$ cat config.mk
export PLATFORM = ihp-sg13g2
export DESIGN_NAME = dds_param_controller
export DESIGN_NICKNAME = d
export VERILOG_FILES = /design/src/rtl/dds_param_controller.sv
export SDC_FILE = /design/constraint.sdc
export NUM_CORES = 1
export LEC_CHECK = 0
export ABC_AREA = 1
export BUFFER_PORTS_ARGS = -buffer_cell sg13g2_buf_2
export CORE_MARGIN = 22
export CORE_UTILIZATION = 45
export DETAILED_ROUTE_END_ITERATION = 10
export PLACE_DENSITY_LB_ADDON = 0.1
export SLEW_MARGIN = 20
export SYNTH_ARGS = -nofsm -noshare
export SYNTH_HDL_FRONTEND = slang
export SYNTH_SLANG_ARGS = --single-unit
$ cat constraint.sdc
create_clock -name clock -period 19.7 [get_ports clock]
set_input_delay 3.94 -clock clock [delete_from_list [all_inputs] [get_ports clock]]
set_output_delay 3.94 -clock clock [all_outputs]
set_load 0.005 [all_outputs]
$ cat src/rtl/dds_param_controller.sv
// Multi-channel DDS front-panel controller: debounced buttons with hold-to-repeat
// driving saturating per-channel frequency, amplitude and waveform registers.

module dds_btn_cond #(
   parameter int DEBOUNCE_CYC  = 1_000_000,
   parameter int REPEAT_DELAY  = 50_000_000,
   parameter int REPEAT_PERIOD = 10_000_000,
   parameter bit REPEATS       = 1'b1
) (
   input  logic clock,
   input  logic reset,
   input  logic raw,
   output logic press_ev,
   output logic hold_ev
);
   localparam int DB_W = $clog2(DEBOUNCE_CYC + 1);
   localparam int RMAX = (REPEAT_DELAY > REPEAT_PERIOD) ? REPEAT_DELAY : REPEAT_PERIOD;
   localparam int RC_W = $clog2(RMAX + 1);

   typedef enum logic [1:0] {S_IDLE, S_DELAY, S_REPEAT, S_LONG} state_t;

   state_t          state, state_n;
   logic            sync1, sync2, deb, deb_d, press;
   logic [DB_W-1:0] db_cnt;
   logic [RC_W-1:0] rcnt, rcnt_n;
   logic            press_n, hold_n;

   assign press = deb & ~deb_d;

   always_ff @(posedge clock or posedge reset) begin
      if (reset) begin
         sync1    <= 1'b0;
         sync2    <= 1'b0;
         deb      <= 1'b0;
         deb_d    <= 1'b0;
         db_cnt   <= '0;
         state    <= S_IDLE;
         rcnt     <= '0;
         press_ev <= 1'b0;
         hold_ev  <= 1'b0;
      end else begin
         sync1 <= raw;
         sync2 <= sync1;
         deb_d <= deb;
         if (sync2 == deb) begin
            db_cnt <= '0;
         end else if (db_cnt == DB_W'(DEBOUNCE_CYC - 1)) begin
            deb    <= sync2;
            db_cnt <= '0;
         end else begin
            db_cnt <= db_cnt + DB_W'(1);
         end
         state    <= state_n;
         rcnt     <= rcnt_n;
         press_ev <= press_n;
         hold_ev  <= hold_n;
      end
   end

   // Center uses the DELAY expiry as a one-shot long-press instead of repeating.
   always_comb begin
      state_n = state;
      rcnt_n  = rcnt;
      press_n = 1'b0;
      hold_n  = 1'b0;
      case (state)
         S_IDLE: begin
            if (press) begin
               press_n = 1'b1;
               state_n = S_DELAY;
               rcnt_n  = '0;
            end
         end
         S_DELAY: begin
            if (!deb) begin
               state_n = S_IDLE;
            end else if (REPEAT_DELAY != 0) begin
               if (rcnt == RC_W'(REPEAT_DELAY - 1)) begin
                  hold_n  = 1'b1;
                  state_n = REPEATS ? S_REPEAT : S_LONG;
                  rcnt_n  = '0;
               end else begin
                  rcnt_n = rcnt + RC_W'(1);
               end
            end
         end
         S_REPEAT: begin
            if (!deb) begin
               state_n = S_IDLE;
            end else if (rcnt == RC_W'(REPEAT_PERIOD - 1)) begin
               hold_n = 1'b1;
               rcnt_n = '0;
            end else begin
               rcnt_n = rcnt + RC_W'(1);
            end
         end
         default: begin
            if (!deb) state_n = S_IDLE;
         end
      endcase
   end
endmodule

module dds_param_controller #(
   parameter int NUM_CH        = 2,
   parameter int CH_W          = (NUM_CH > 1) ? $clog2(NUM_CH) : 1,
   parameter int FREQ_W        = 16,
   parameter int AMP_W         = 8,
   parameter int FREQ_STEP     = 1000,
   parameter int FREQ_MIN      = 1000,
   parameter int FREQ_MAX      = 20000,
   parameter int FREQ_DEF      = 10000,
   parameter int AMP_STEP      = 3,
   parameter int AMP_MIN       = 3,
   parameter int AMP_MAX       = 99,
   parameter int AMP_DEF       = 30,
   parameter int DEBOUNCE_CYC  = 1_000_000,
   parameter int REPEAT_DELAY  = 50_000_000,
   parameter int REPEAT_PERIOD = 10_000_000
) (
   input  logic                     clock,
   input  logic                     reset,
   input  logic                     btn_up_raw,
   input  logic                     btn_down_raw,
   input  logic                     btn_left_raw,
   input  logic                     btn_right_raw,
   input  logic                     btn_center_raw,
   input  logic [3:0]               sw,
   input  logic [CH_W-1:0]          ch_sel,
   output logic [NUM_CH*FREQ_W-1:0] freq_words,
   output logic [NUM_CH*AMP_W-1:0]  amp_words,
   output logic [NUM_CH*2-1:0]      wave_sels,
   output logic                     update_pulse,
   output logic [CH_W-1:0]          update_ch
);
   localparam logic [FREQ_W-1:0] F_DEF   = FREQ_W'(FREQ_DEF);
   localparam logic [FREQ_W-1:0] F_MIN   = FREQ_W'(FREQ_MIN);
   localparam logic [FREQ_W-1:0] F_MAX   = FREQ_W'(FREQ_MAX);
   localparam logic [FREQ_W-1:0] F_STEP  = FREQ_W'(FREQ_STEP);
   localparam logic [FREQ_W:0]   F_MAX_X = (FREQ_W+1)'(FREQ_MAX);
   localparam logic [FREQ_W:0]   F_LO_X  = (FREQ_W+1)'(FREQ_MIN + FREQ_STEP);
   localparam logic [FREQ_W:0]   F_STP_X = (FREQ_W+1)'(FREQ_STEP);
   localparam logic [AMP_W-1:0]  A_DEF   = AMP_W'(AMP_DEF);
   localparam logic [AMP_W-1:0]  A_MIN   = AMP_W'(AMP_MIN);
   localparam logic [AMP_W-1:0]  A_MAX   = AMP_W'(AMP_MAX);
   localparam logic [AMP_W-1:0]  A_STEP  = AMP_W'(AMP_STEP);
   localparam logic [AMP_W:0]    A_MAX_X = (AMP_W+1)'(AMP_MAX);
   localparam logic [AMP_W:0]    A_LO_X  = (AMP_W+1)'(AMP_MIN + AMP_STEP);
   localparam logic [AMP_W:0]    A_STP_X = (AMP_W+1)'(AMP_STEP);

   // Button order: 0 up, 1 down, 2 left, 3 right, 4 center.
   logic [4:0] raw_btn, press_ev, hold_ev;
   logic [3:0] step_ev;

   assign raw_btn = {btn_center_raw, btn_right_raw, btn_left_raw, btn_down_raw, btn_up_raw};
   assign step_ev = press_ev[3:0] | hold_ev[3:0];

   for (genvar i = 0; i < 5; i++) begin : g_btn
      dds_btn_cond #(
         .DEBOUNCE_CYC (DEBOUNCE_CYC),
         .REPEAT_DELAY (REPEAT_DELAY),
         .REPEAT_PERIOD(REPEAT_PERIOD),
         .REPEATS      ((i != 4) ? 1'b1 : 1'b0)
      ) u_btn (
         .clock   (clock),
         .reset   (reset),
         .raw     (raw_btn[i]),
         .press_ev(press_ev[i]),
         .hold_ev (hold_ev[i])
      );
   end

   logic [3:0] sw_s1, sw_s2;
   logic [1:0] sw_code, code_q;
   logic       wave_chg;

   always_comb begin
      sw_code = 2'b00;
      if      (sw_s2[3]) sw_code = 2'b00;
      else if (sw_s2[2]) sw_code = 2'b01;
      else if (sw_s2[1]) sw_code = 2'b10;
      else if (sw_s2[0]) sw_code = 2'b11;
   end

   logic [NUM_CH-1:0][FREQ_W-1:0] freq_q, freq_n;
   logic [NUM_CH-1:0][AMP_W-1:0]  amp_q, amp_n;
   logic [NUM_CH-1:0][1:0]        wave_q, wave_n;
   logic [CH_W-1:0]               sel_idx, uch_n;
   logic                          sel_ok, chg;
   logic [FREQ_W:0]               f_sum;
   logic [FREQ_W-1:0]             f_up, f_dn;
   logic [AMP_W:0]                a_sum;
   logic [AMP_W-1:0]              a_up, a_dn;

   assign sel_ok  = int'(ch_sel) < NUM_CH;
   assign sel_idx = sel_ok ? ch_sel : '0;

   // One extra bit on the sums so the upper clamp sees the true value.
   assign f_sum = {1'b0, freq_q[sel_idx]} + F_STP_X;
   assign f_up  = (f_sum > F_MAX_X) ? F_MAX : f_sum[FREQ_W-1:0];
   assign f_dn  = ({1'b0, freq_q[sel_idx]} < F_LO_X) ? F_MIN : freq_q[sel_idx] - F_STEP;
   assign a_sum = {1'b0, amp_q[sel_idx]} + A_STP_X;
   assign a_up  = (a_sum > A_MAX_X) ? A_MAX : a_sum[AMP_W-1:0];
   assign a_dn  = ({1'b0, amp_q[sel_idx]} < A_LO_X) ? A_MIN : amp_q[sel_idx] - A_STEP;

   always_comb begin
      freq_n = freq_q;
      amp_n  = amp_q;
      wave_n = wave_q;
      uch_n  = update_ch;
      if (hold_ev[4]) begin
         freq_n = {NUM_CH{F_DEF}};
         amp_n  = {NUM_CH{A_DEF}};
         wave_n = '0;
         uch_n  = '0;
      end else if (sel_ok) begin
         uch_n = ch_sel;
         if (press_ev[4]) begin
            freq_n[sel_idx] = F_DEF;
            amp_n[sel_idx]  = A_DEF;
            wave_n[sel_idx] = 2'b00;
         end else begin
            if (step_ev[0] && !step_ev[1]) freq_n[sel_idx] = f_up;
            else if (step_ev[1] && !step_ev[0]) freq_n[sel_idx] = f_dn;
            if (step_ev[3] && !step_ev[2]) amp_n[sel_idx] = a_up;
            else if (step_ev[2] && !step_ev[3]) amp_n[sel_idx] = a_dn;
            if (wave_chg) wave_n[sel_idx] = code_q;
         end
      end
   end

   assign chg = (freq_n != freq_q) || (amp_n != amp_q) || (wave_n != wave_q);

   always_ff @(posedge clock or posedge reset) begin
      if (reset) begin
         sw_s1        <= '0;
         sw_s2        <= '0;
         code_q       <= 2'b00;
         wave_chg     <= 1'b0;
         freq_q       <= {NUM_CH{F_DEF}};
         amp_q        <= {NUM_CH{A_DEF}};
         wave_q       <= '0;
         update_pulse <= 1'b0;
         update_ch    <= '0;
      end else begin
         sw_s1        <= sw;
         sw_s2        <= sw_s1;
         code_q       <= sw_code;
         wave_chg     <= (sw_code != code_q);
         freq_q       <= freq_n;
         amp_q        <= amp_n;
         wave_q       <= wave_n;
         update_pulse <= chg;
         if (chg) update_ch <= uch_n;
      end
   end

   assign freq_words = freq_q;
   assign amp_words  = amp_q;
   assign wave_sels  = wave_q;
endmodule

After elaboration in Yosys (flattened, before gate mapping)
Index checks and enable logic that the tools add are counted.
- memories kept: 0
- memory bits (read-only): 0
- bits in registers: 335
- bits in latches: 0
- bits in writable memories: 0
- logic and storage cells: 331
- output and inout port bits: 54
- multiplexer cells: 135
- $lt $le $gt $ge: 6
- $add $sub $neg: 14
- shifts and indexed selects: 0
- equality and inequality tests: 59
- div/mod/pow operators: 0
- reduce and logical (&&, ||, !) cells: 36
- bitwise operators: 24
- multipliers: 0
- operators with widths (operator ; number):
    two-way mux 26 bit ; 25
    case mux 26 bit (3 select lines) ; 5
    two-way mux 20 bit ; 10
    two-way mux 16 bit ; 9
    adder 26 x 1 -> 26 bit, second input constant ; 5
    equality test 26 x 24 -> 1 bit, second input constant ; 5
    equality test 26 bit, second input constant ; 5
    two-way mux 32 bit ; 4
    adder 20 x 1 -> 20 bit, second input constant ; 5
    equality test 20 bit, second input constant ; 5
    bitwise mux 32 bit ; 2
    two-way mux 2 bit ; 25
    two-way mux 8 bit ; 5
    bitwise mux 16 bit ; 2
    inequality test 32 bit ; 1
    two-way mux 1 bit ; 31
    inequality test 2 x 1 -> 1 bit, second input constant ; 15
    inequality test 3 bit, second input constant ; 10
    AND 22 bit ; 1
    NOT 22 bit ; 1
    case mux 2 bit (2 select lines) ; 5
    AND reduction 4 bit ; 5
    adder 16 x 10 -> 17 bit, second input constant ; 1
    greater-than comparator 17 x 15 -> 1 bit, second input constant ; 1
    36 further kinds ; 91

Logic depth before layout (Yosys ltp)
Gate-level depths: netlist of the first run.
- depth after elaboration: 12
- mapped depth: 30
- mapped depth without buffers: 28

Cells and area by module
Synthesis of the first run repeated with hierarchy kept, for this count alone.
- cell total of the unflattened synthesis: 2474
- area total of the unflattened synthesis: 34384.1 µm²
- modules (own cells, without submodules) (module ; cells an instance ; times used ; seq. area each (µm²) ; area an instance (µm²)):
    dds_btn_cond (g_btn[0].u_btn ...) ; 302 ; 4 ; 2645.4 ; 4682.9
    dds_param_controller ; 959 ; 1 ; 3184.3 ; 10934.9
    dds_btn_cond (g_btn[4].u_btn) ; 307 ; 1 ; 2645.4 ; 4717.4

Least setup slack after synthesis of the first run
OpenSTA, ideal clock, no wires.
- kind: input-to-reg
- from: input port ch_sel
- to: register update_ch
- data required time: 19.582 ns
- arrival: 5.737 ns
- cell stages on the path: 25
- slack: 13.845 ns
- setup time: 0.118 ns
- cells stage by stage: buf_8 buf_16 buf_16 buf_16 buf_16 o21ai_1 buf_4 inv_4 nor2_2 nand4_1 buf_4 buf_8 o21ai_1 nand2b_1 a21oi_1 nand2_1 nand2_1 xnor2_1 nand2_1 nor2_2 nand2_2 nor2b_2 nor2b_2 nand3_1 nand2_2
- word-level cells in the longest chain between the ends: 12
- elaborated cells on any way between the ends: 55
- ends and longest elaborated chain (what ; line ; text):
    from (decl) ; 129 ; input logic [CH_W-1:0] ch_sel,
    two-way mux 16 bit (not written as such), or another cell as far along (2 in a row) ; 199, 201 ;
    adder 16 x 10 -> 17 bit, or another cell as far along ; 199 ; assign f_sum = {1'b0, freq_q[sel_idx]} + F_STP_X;
    greater-than comparator 17 x 15 -> 1 bit, or another cell as far along ; 200 ; assign f_up = (f_sum > F_MAX_X) ? F_MAX : f_sum[FREQ_W-1:0];
    two-way mux 16 bit, or another cell as far along ; 200 ;
    bitwise mux 32 bit, or another cell as far along ; 223 ; if (step_ev[0] && !step_ev[1]) freq_n[sel_idx] = f_up;
    two-way mux 32 bit or two-way mux 16 bit (tied branches) ; 223, 225 ;
    two-way mux 32 bit or two-way mux 16 bit (tied branches) ; 218 ; if (press_ev[4]) begin
    two-way mux 32 bit or two-way mux 16 bit (tied branches) ; 211 ; if (hold_ev[4]) begin
    inequality test 32 bit or inequality test 16 bit (tied branches) ; 232 ; assign chg = (freq_n != freq_q) || (amp_n != amp_q) || (wave_n != wave_q);
    logical OR 1 bit (2 in a row) ; 232 ;
    to (signal assigned) ; 254 ; if (chg) update_ch <= uch_n;
    to (decl) ; 134 ; output logic [CH_W-1:0] update_ch
Several ways; a longest one is shown, not always the timed one. The select of a mux whose other input is x is not followed.
A chain may end at the register's enable or synchronous reset.

Worst setup path in the final report of the first run
- from: input port ch_sel
- to: register update_ch
- word-level cells in the longest chain between the ends: 12
- elaborated cells on any way between the ends: 55
- ends and longest elaborated chain (what ; line ; text):
    two-way mux 16 bit (not written as such), or another cell as far along (2 in a row) ; 199, 201 ;
    adder 16 x 10 -> 17 bit, or another cell as far along ; 199 ;
    greater-than comparator 17 x 15 -> 1 bit, or another cell as far along ; 200 ;
    two-way mux 16 bit, or another cell as far along ; 200 ;
    bitwise mux 32 bit, or another cell as far along ; 223 ;
    two-way mux 32 bit or two-way mux 16 bit (tied branches) ; 223, 225 ;
    two-way mux 32 bit or two-way mux 16 bit (tied branches) ; 218 ;
    two-way mux 32 bit or two-way mux 16 bit (tied branches) ; 211 ;
    inequality test 32 bit or inequality test 16 bit (tied branches) ; 232 ;
    logical OR 1 bit ; 232 ;
    logical OR 1 bit (*) ; 232 ;
    net chg ; 189 ; logic sel_ok, chg;
The timed path passes the listed nets; every way through them passes the cells marked *. The select of a mux whose other input is x is not followed.

==> results of run 1 <==
metal layers:
layer | vias to the layer above | wire length, um | global-route usage
Metal5 | - | 24 | 0
Metal4 | 2 | 1770 | 0.000793
Metal3 | 297 | 30900 | 0.134
Metal2 | 7686 | 35900 | 0.203
Metal1 | 8860 | - | -
synth_stat cells, types with 13 or more instances:
master      n
inv_2      58
xnor2_1    37
and3_1     16
nand2b_1   22
nor4_1     30
buf_2      32
dfrbpq_1  335
a22oi_1    13
nor2_2     71
nand3_1   111
inv_1     314
nor2_1    337
nand2_1   351
nand2_2   176
nand4_1    50
buf_1      61
nor2b_1    25
nor3_1    198
o21ai_1    89
buf_4      24
nor2b_2    21
a21oi_1   152
cell families after synthesis:
kind of cell              synth area share
muxes                              0.00149
buffers and inverters                0.105
DFF                                  0.450
xor gates and xnor gates            0.0167
AOI/OAI and AO/OA                   0.0728
and+or+nand+nor                      0.354
power by group through the flow:
stage          Clock [uW]  Combinational [uW]  Sequential [uW]
2_1_floorplan           0                40.5              947
3_3_place_gp            0                52.4              933
3_5_place_dp            0                52.7              933
4_1_cts               639                53.0              926
5_1_grt               662                58.5              926
6_report              630                52.7              926
sequential cells by signal, summed over array words and instances (netlist names), 5 cells and up:
register	flops
g_btn.u_btn.sync1	5
g_btn.u_btn.press_ev	5
g_btn.u_btn.deb	5
g_btn.u_btn.deb_d	5
g_btn.u_btn.sync2	5
amp_words	16
freq_words	32
g_btn.u_btn.state	10
g_btn.u_btn.db_cnt	100
g_btn.u_btn.hold_ev	5
g_btn.u_btn.rcnt	130
stage by stage:
step                      std cells  hold slack [ps]  cell area [sq um]
after detailed placement       2678              184              36300
after CTS                      2736              191              38900
final                          2736              191              38900
after global routing           2736              193              38900
after floorplan                2625              184              36500
after global placement         2678              185              36300
worst min-delay path by stage:
stage                         start                    to  slack (ps)  depth (start not counted)
2_1_floorplan  g_btn[0].u_btn.sync1  g_btn[0].u_btn.sync2         180                          0
3_3_place_gp   g_btn[2].u_btn.sync1  g_btn[2].u_btn.sync2         190                          0
3_5_place_dp   g_btn[0].u_btn.sync1  g_btn[0].u_btn.sync2         180                          0
4_1_cts                    sw_s1[2]              sw_s2[2]         190                          0
5_1_grt        g_btn[0].u_btn.sync1  g_btn[0].u_btn.sync2         190                          0
6_report                   sw_s1[2]              sw_s2[2]         190                          0
area by class of cell:
| class | instances | share of cell area |
|---|---|---|
| clock buffer | 57 | 0.0664 |
| clock inverter | 1 | 0.000140 |
| inverter | 381 | 0.0574 |
| multi-input combinational | 1775 | 0.417 |
| sequential | 335 | 0.422 |
| timing repair buffer | 187 | 0.0379 |
worst max-delay path, cell delays in order:
cell,delay (ps)
buf_2,80
buf_1,160
buf_1,180
buf_1,190
buf_1,150
buf_1,170
nand2_1,80
o21ai_1,40
inv_1,110
nor2_2,100
nand4_1,350
buf_1,280
nand2_1,100
nand2_1,60
a21oi_1,80
nand2_1,70
nand2_1,40
nand2_1,90
xnor2_1,140
nand3_1,140
nor3_2,120
nand3_1,140
nand2_2,50
nand2_2,40
cell usage in the layout, fill, tap and decap left out, drive strengths merged:
| master | n |
|---|---|
| nor2b | 46 |
| or4 | 2 |
| and3 | 17 |
| nor4 | 37 |
| a22oi | 13 |
| o21ai | 89 |
| nor3 | 208 |
| nand3b | 10 |
| or2 | 1 |
| nand3 | 111 |
| and4 | 2 |
| a221oi | 12 |
| nand4 | 50 |
| and2 | 9 |
| nor2 | 408 |
| nand2b | 25 |
| buf | 244 |
| inv | 382 |
| a21oi | 158 |
| a21o | 5 |
| mux2 | 3 |
| xor2 | 5 |
| dfrbpq | 335 |
| nand2 | 527 |
| xnor2 | 37 |
==> impl_metrics.py, run 1 <==
metrics = {
    "detailed_routing": {
        "firstDrtPassIters": 5,
        "first_iter_violations": 734,
        "via_per_inst": 6.16,
        "vias": 16845,
        "drc": 0,
        "routedWlPerCell_um": 25.0,
        "final_antenna_net_count": 0,
        "wl_mm": 68.5,
    },
    "final_layout": {
        "seqCellArea_sq_um": 16400,
        "multi_input_comb_area_sq_um": 16200,
        "drive_gt1_frac": 0.177,
        "fin_nets": 2743,
        "diodes": 0,
        "fin_util": 0.483,
        "fillers": 4809,
        "syn_to_final_growth_pct": 6.79,
    },
    "sta": {
        "slew_viol_final": 0,
        "worst_slack_ps": 12960,
        "drv_fanout": 0,
        "hold_viol": 0,
        "tightest_slew_ps": 770,
        "setup_viol": 0,
        "period_needed_ps": 6740,
        "setup-tns-final_ps": 0,
        "clock_skew_ps": 9.00,
        "fmax_mhz": 148,
        "period_share": 0.342,
        "rsz0062_at_grt": "no",
        "max_slew_margin": 0.693,
    },
    "worst_setup_path": {
        "rrSetupSlack_ps": 17040,
        "cp-start-kind": "input port",
        "cp-end-kind": "register",
        "crit_type": "in2reg",
        "r2r_end": "update_ch",
        "worstPathMaxFanout": 8,
        "cp_data_required_time_ps": 19870,
        "regToRegStartpoint": "freq_words[10]",
        "cp.arrival_ps": 6910,
        "reg2reg_depth": 18,
        "endpoint": "update_ch",
        "crit_start": "ch_sel",
    },
    "power": {
        "p_per_area_nw_per_um2": 41.3,
        "p_switching_uw": 246,
        "power.total_uw": 1610,
        "comb_power_share": 0.033,
        "p_clk_frac": 0.392,
        "p_int_uw": 1360,
        "swShare": 0.153,
        "irDropWorstVdd_mv": 0.738,
        "seqPwrFrac": 0.576,
        "p_leak_uw": 2.78,
    },
    "placed_design": {
        "dp_hpwl_mm": 53.8,
        "gp_congestion": 0.485,
        "post-place-ws_ps": 12770,
        "portBuffers": 65,
    },
    "yosys": {
        "synth_area_sq_um": 36500,
        "ys_seq_area_frac": 0.450,
        "synth_top_area_frac": 0.450,
        "synth_fp_nets": 2637,
        "yosys-top-cells-area": "dfrbpq_1, nand2_1, nor2_1, nand2_2, nor3_1",
        "yosys_register_bits": 335,
        "synth_cells": 2625,
        "synth_cell_types": 40,
        "avgSynthCellArea_sq_um": 13.9,
        "synth_warnings": 1,
        "synth_top_area_cell": "dfrbpq_1",
        "yosys_most_used_dff": "dfrbpq_1",
    },
    "floorplan": {
        "die-area_sq_um": 108000,
        "die_y_um": 329,
        "nWellTaps": 0,
        "io_pins": 66,
        "die_x_um": 329,
        "num_rows": 75,
        "initial_core_util": 0.453,
        "coreArea_sq_um": 80600,
    },
    "clocking": {
        "tritoncts": "built",
        "cts-buffers-inserted": 51,
        "cts.path.max_buffers": 3,
        "cts_sinks": 335,
        "cts_resized": 0,
        "hold_buffers": 0,
        "clkTransAtPathRegs_ps": 30,
        "root_buffer": "buf_16",
        "cts_setup_buffers": 0,
        "clock_latency_ps": 280,
        "htree_num_levels": 3,
    },
    "grt": {
        "grt_pass1_wl_mm": 109,
        "grt_max_degree": 9,
        "antenna_found_initial": 0,
        "grt_overflow": 0,
        "track_usage": 0.0827,
        "first_global_vias": 17147,
    },
    "run_status": {
        "outcome": "complete, no violations",
    },
    "flow_run": {
        "cap_violations": 0,
    },
    "min_path": {
        "hp-class": "reg2reg",
    },
}
Note: power is estimated with default switching activity, not from simulation.
==> inputs of run 2 (changes only) <==
- clock period: 19.7 -> 5.7 ns (I/O delays scaled with it)
==> run 2 against run 1 <==
Worst hold slack lost 2.5 ps. First-iteration DRC count grew 28%. Core utilization is essentially flat. Die area is the same. Sequential cell count is the same. Power grew to 3.5 times the previous value. Sequential share of layout area is essentially flat. Critical path type unchanged. Routed wire length shrank 0.74%. Clock power grew to 3.4 times the previous value. Clock skew shrank 1.7 ps.
==> impl_metrics.py, run 2 (synthesis gave the netlist of run 1 again) <==
metrics = {
    "worst_setup_path": {
        "cp_data_required_time_ps": 5860,
        "cp-end-kind": "register",
        "worstPathMaxFanout": 8,
        "cp-start-kind": "input port",
        "crit_path_frequent_cell": "nand2_1",
        "cp.arrival_ps": 3940,
        "crit_type": "in2reg",
        "max_stage_delay_ps": 370,
        "critPathSlowestCell": "nand4_1",
        "path_delay_family": "simple AND/OR/NAND/NOR gates",
        "critical_path_buf_inv_count": 6,
    },
    "sta": {
        "hold_viol": 0,
        "setup_viol": 0,
        "clock_skew_ps": 7.31,
        "max_slew_margin": 0.709,
        "whs_ps": 188,
        "setup-tns-final_ps": 0,
        "slew_viol_final": 0,
        "period_share": 0.664,
        "rsz0062_at_grt": "no",
        "period_needed_ps": 3780,
        "tightest_slew_ps": 729,
        "fmax_mhz": 264,
        "drv_fanout": 0,
    },
    "clocking": {
        "cts.path.max_buffers": 3,
        "cts-buffers-inserted": 51,
        "tritoncts": "built",
        "cts_setup_buffers": 0,
        "cts_sinks": 335,
        "htree_num_levels": 3,
        "cts_resized": 0,
        "clkTransAtPathRegs_ps": 30,
        "root_buffer": "buf_16",
        "clock_latency_ps": 280,
        "hold_buffers": 0,
    },
    "floorplan": {
        "nWellTaps": 0,
        "die-area_sq_um": 108000,
        "num_rows": 75,
        "coreArea_sq_um": 80600,
        "die_x_um": 329,
        "initial_core_util": 0.453,
        "die_y_um": 329,
        "io_pins": 66,
    },
    "detailed_routing": {
        "routedWlPerCell_um": 24.9,
        "wl_metal4_mm": 2.76,
        "firstDrtPassIters": 5,
        "drt-metal2-wl_mm": 35.9,
        "vias": 16921,
        "metal3WireLength_mm": 29.3,
        "final_antenna_net_count": 0,
        "drc": 0,
        "first_iter_violations": 936,
        "via_per_inst": 6.19,
        "wl_mm": 68.0,
    },
    "power": {
        "p_per_area_nw_per_um2": 143,
        "p_leak_uw": 2.79,
        "irDropWorstVdd_mv": 5.43,
    },
    "placed_design": {
        "dp_hpwl_mm": 53.7,
        "gp_congestion": 0.507,
        "portBuffers": 65,
        "dpl-instance-area_sq_um": 36300,
    },
    "grt": {
        "track_usage": 0.0820,
        "grt_pass1_wl_mm": 109,
        "grt_max_degree": 9,
        "grt_overflow": 0,
        "antenna_found_initial": 0,
        "first_global_vias": 16942,
    },
    "final_layout": {
        "mostFrequentLayoutCells": "nand2_1, nor2_1, dfrbpq_1, inv_1, nor3_1",
        "diodes": 0,
        "syn_to_final_growth_pct": 6.77,
        "fin_area_sq_um": 38900,
        "regMostFlops": "g_btn.u_btn.rcnt",
        "drive_gt1_frac": 0.177,
        "fin_nets": 2742,
        "largest_reg_flops": 130,
        "layout_commonest_cell": "nand2_1",
    },
    "run_status": {
        "outcome": "complete, no violations",
    },
    "flow_run": {
        "cap_violations": 0,
    },
    "min_path": {
        "hp-class": "reg2reg",
    },
}
## run 2: worst reg2reg max path, stage delays in order, from the launching register on
cell and delay, ps:
dfrbpq_1 220, inv_1 130, o21ai_1 470, a21oi_1 130, nand2_1 60, nand4_1 330
buf_1 250, nand2_1 120, nand2_1 80, a21oi_1 80, nand2_1 100, nand2_2 60
nand2_2 60, nand2_1 40, nand2_1 50, nor2_1 70, nand2_1 80, nor2_2 90
nand2_2 70, nor2b_2 40, nand3_1 90, nand2_2 50
## run 2: final timing paths
check,from,end,slack [ps],depth (start not counted)
max in group asynchronous,reset,amp_words[10],3280,7
min in group asynchronous,reset,g_btn[2].u_btn.db_cnt[16],1280,3
hold reg to reg,sw_s1[3],sw_s2[3],190,0
setup reg to reg,freq_words[10],update_ch,2910,21
hold / removal,sw_s1[3],sw_s2[3],190,0
setup / recovery,ch_sel,update_ch,1920,25
## run 2: per-layer routing
layer / global-route usage / share of wire
Metal4: 0.00159 / 0.041
Metal5: 0 / 0.000044
Metal3: 0.127 / 0.43
Metal2: 0.208 / 0.53
## run 2: where the power goes
part / switching, uW / total, uW / internal (uW)
Clock: 715 / 2170 / 1450
Combinational: 123 / 182 / 58.2
Sequential: 10.6 / 3200 / 3190
Total: 850 / 5550 / 4700
## run 2: layout make-up
class                      instances  area (sq um)
fill                            4770         41600
sequential                       335         16400
multi-input combinational       1775         16200
clock buffer                      57          2590
inverter                         381          2240
timing repair buffer             186          1470
clock inverter                     1          5.44
## run 2: per-stage QoR
step                       util  setup WS [ps]  instances  power [uW]
after global routing      0.483           1710       2735        5690
after global placement    0.451           1640       2677        3410
after CTS                 0.483           1960       2735        5590
final                     0.483           1920       2735        5550
after floorplan               -           1500       2625        3380
after detailed placement  0.451           1660       2677        3410
==> inputs of run 3 (changes only) <==
- clock period: 5.7 -> 3.23 ns (I/O delays scaled with it)
==> run 3 against run 2 <==
First-iteration DRC count down 14%. Critical path type unchanged. Setup slack worse by 1600 ps. Power grew 77%.
==> impl_metrics.py, run 3 (synthesis gave the netlist of run 1 again) <==
metrics = {
    "run_status": {
        "outcome": "complete, no violations",
    },
    "floorplan": {
        "coreArea_sq_um": 80600,
        "die_y_um": 329,
        "initial_core_util": 0.453,
        "io_pins": 66,
        "num_rows": 75,
        "die-area_sq_um": 108000,
        "die_x_um": 329,
        "nWellTaps": 0,
    },
    "grt": {
        "grt.busiest_layer": "Metal2",
        "first_global_vias": 17102,
        "grt.metal3_usage": 0.134,
        "antenna_found_initial": 0,
        "grt_overflow": 0,
        "grt_pass1_wl_mm": 108,
        "grt_max_degree": 9,
        "track_usage": 0.0818,
        "grt_use_metal2": 0.199,
        "use_metal4": 0.000278,
    },
    "detailed_routing": {
        "first_iter_violations": 803,
        "drc": 0,
        "wl_mm": 67.8,
        "final_antenna_net_count": 0,
        "routedWlPerCell_um": 24.7,
        "firstDrtPassIters": 5,
        "via_per_inst": 6.12,
        "vias": 16827,
    },
    "clocking": {
        "hold_buffers": 0,
        "tritoncts": "built",
        "cts_resized": 0,
        "clkTransAtPathRegs_ps": 30,
        "root_buffer": "buf_16",
        "htree_num_levels": 3,
        "cts-buffers-inserted": 51,
        "clock_latency_ps": 280,
        "cts.path.max_buffers": 3,
        "cts_sinks": 335,
        "cts_setup_buffers": 0,
    },
    "power": {
        "p_int_uw": 8290,
        "seqPwrFrac": 0.576,
        "p_per_area_nw_per_um2": 251,
        "swShare": 0.154,
        "p_leak_uw": 2.77,
        "p_clk_frac": 0.391,
        "irDropWorstVdd_mv": 6.07,
        "comb_power_share": 0.033,
        "p_switching_uw": 1510,
    },
    "sta": {
        "drv_fanout": 0,
        "worst_slack_ps": 336,
        "period_share": 0.896,
        "setup_viol": 0,
        "max_slew_margin": 0.832,
        "clock_skew_ps": 6.80,
        "hold_viol": 0,
        "fmax_mhz": 346,
        "tightest_slew_ps": 421,
        "period_needed_ps": 2890,
        "slew_viol_final": 0,
        "setup-tns-final_ps": 0,
        "rsz0062_at_grt": "no",
    },
    "placed_design": {
        "gp_congestion": 0.489,
        "dpl-instance-area_sq_um": 36500,
        "portBuffers": 65,
        "post-place-ws_ps": 59.4,
        "dp_hpwl_mm": 53.0,
    },
    "worst_setup_path": {
        "cp-end-kind": "register",
        "r2r_end": "update_ch",
        "cp-start-kind": "input port",
        "critPathSlowestCell": "nand3_1",
        "rrSetupSlack_ps": 590,
        "cp_data_required_time_ps": 3400,
        "crit_type": "in2reg",
        "crit_path_frequent_cell": "nand2_2",
        "endpoint": "update_ch",
        "cp.arrival_ps": 3060,
        "regToRegStartpoint": "g_btn[1].u_btn.press_ev",
        "max_stage_delay_ps": 230,
        "crit_start": "ch_sel",
        "worstPathMaxFanout": 8,
        "reg2reg_depth": 19,
    },
    "final_layout": {
        "regMostFlops": "g_btn.u_btn.rcnt",
        "layout_commonest_cell": "nand2_1",
        "drive_gt1_frac": 0.181,
        "largest_reg_flops": 130,
        "fin_util": 0.485,
        "multi_input_comb_area_sq_um": 16200,
        "diodes": 0,
        "mostFrequentLayoutCells": "nand2_1, nor2_1, dfrbpq_1, inv_1, nor3_1",
        "syn_to_final_growth_pct": 7.14,
        "fin_nets": 2757,
        "seqCellArea_sq_um": 16400,
        "fin_area_sq_um": 39100,
        "fillers": 4821,
    },
    "min_path": {
        "min_from": "g_btn[1].u_btn.sync1",
        "hp-class": "reg2reg",
    },
    "flow_run": {
        "cap_violations": 0,
    },
}
## run 3: cell count changes in the layout (fill, tap and decap cells not counted), sizes merged
cell / before / now
buf: 243 / 258
## run 3: stage by stage
| step | power (uW) | hold slack, ps | cells |
|---|---|---|---|
| 2_1_floorplan | 5940 | 184 | 2625 |
| 3_3_place_gp | 6010 | 184 | 2692 |
| 3_5_place_dp | 6020 | 184 | 2692 |
| 4_1_cts | 9870 | 193 | 2750 |
| 5_1_grt | 10100 | 198 | 2750 |
| 6_report | 9800 | 192 | 2750 |
## run 3: layer usage
metal / routed length (um) / share of wire
Metal5: 16 / 0.00024
Metal4: 1760 / 0.026
Metal3: 30800 / 0.45
Metal2: 35300 / 0.52
## run 3: critical path, delay by kind of cell
kind	cells	cell delay (ps)
buffers and inverters	3	520
AND/OR/NAND/NOR	23	1900
## run 3: layout make-up
cell class	count	area share
multi-input cells	1775	0.415
flip-flops and latches	335	0.420
clock buffers	57	0.0662
inverters	381	0.0574
repair buffers	201	0.0409
clock inverters	1	0.000139
## run 3: how the worst min path moves through the flow
stage                                 to  slack (ps)  cells past startpoint
floorplan           g_btn[0].u_btn.sync2         180                      0
global placement    g_btn[3].u_btn.sync2         180                      0
detailed placement  g_btn[1].u_btn.sync2         180                      0
CTS                 g_btn[1].u_btn.sync2         190                      0
global route        g_btn[1].u_btn.sync2         200                      0
finish              g_btn[1].u_btn.sync2         190                      0
## run 3: power by group through the flow
stage                     registers [uW]  logic [uW]  clock network [uW]
after floorplan                     5700         246                   0
after global placement              5690         324                   0
after detailed placement            5690         326                   0
after CTS                           5650         328                3900
after global routing                5650         362                4050
final                               5650         324                3830
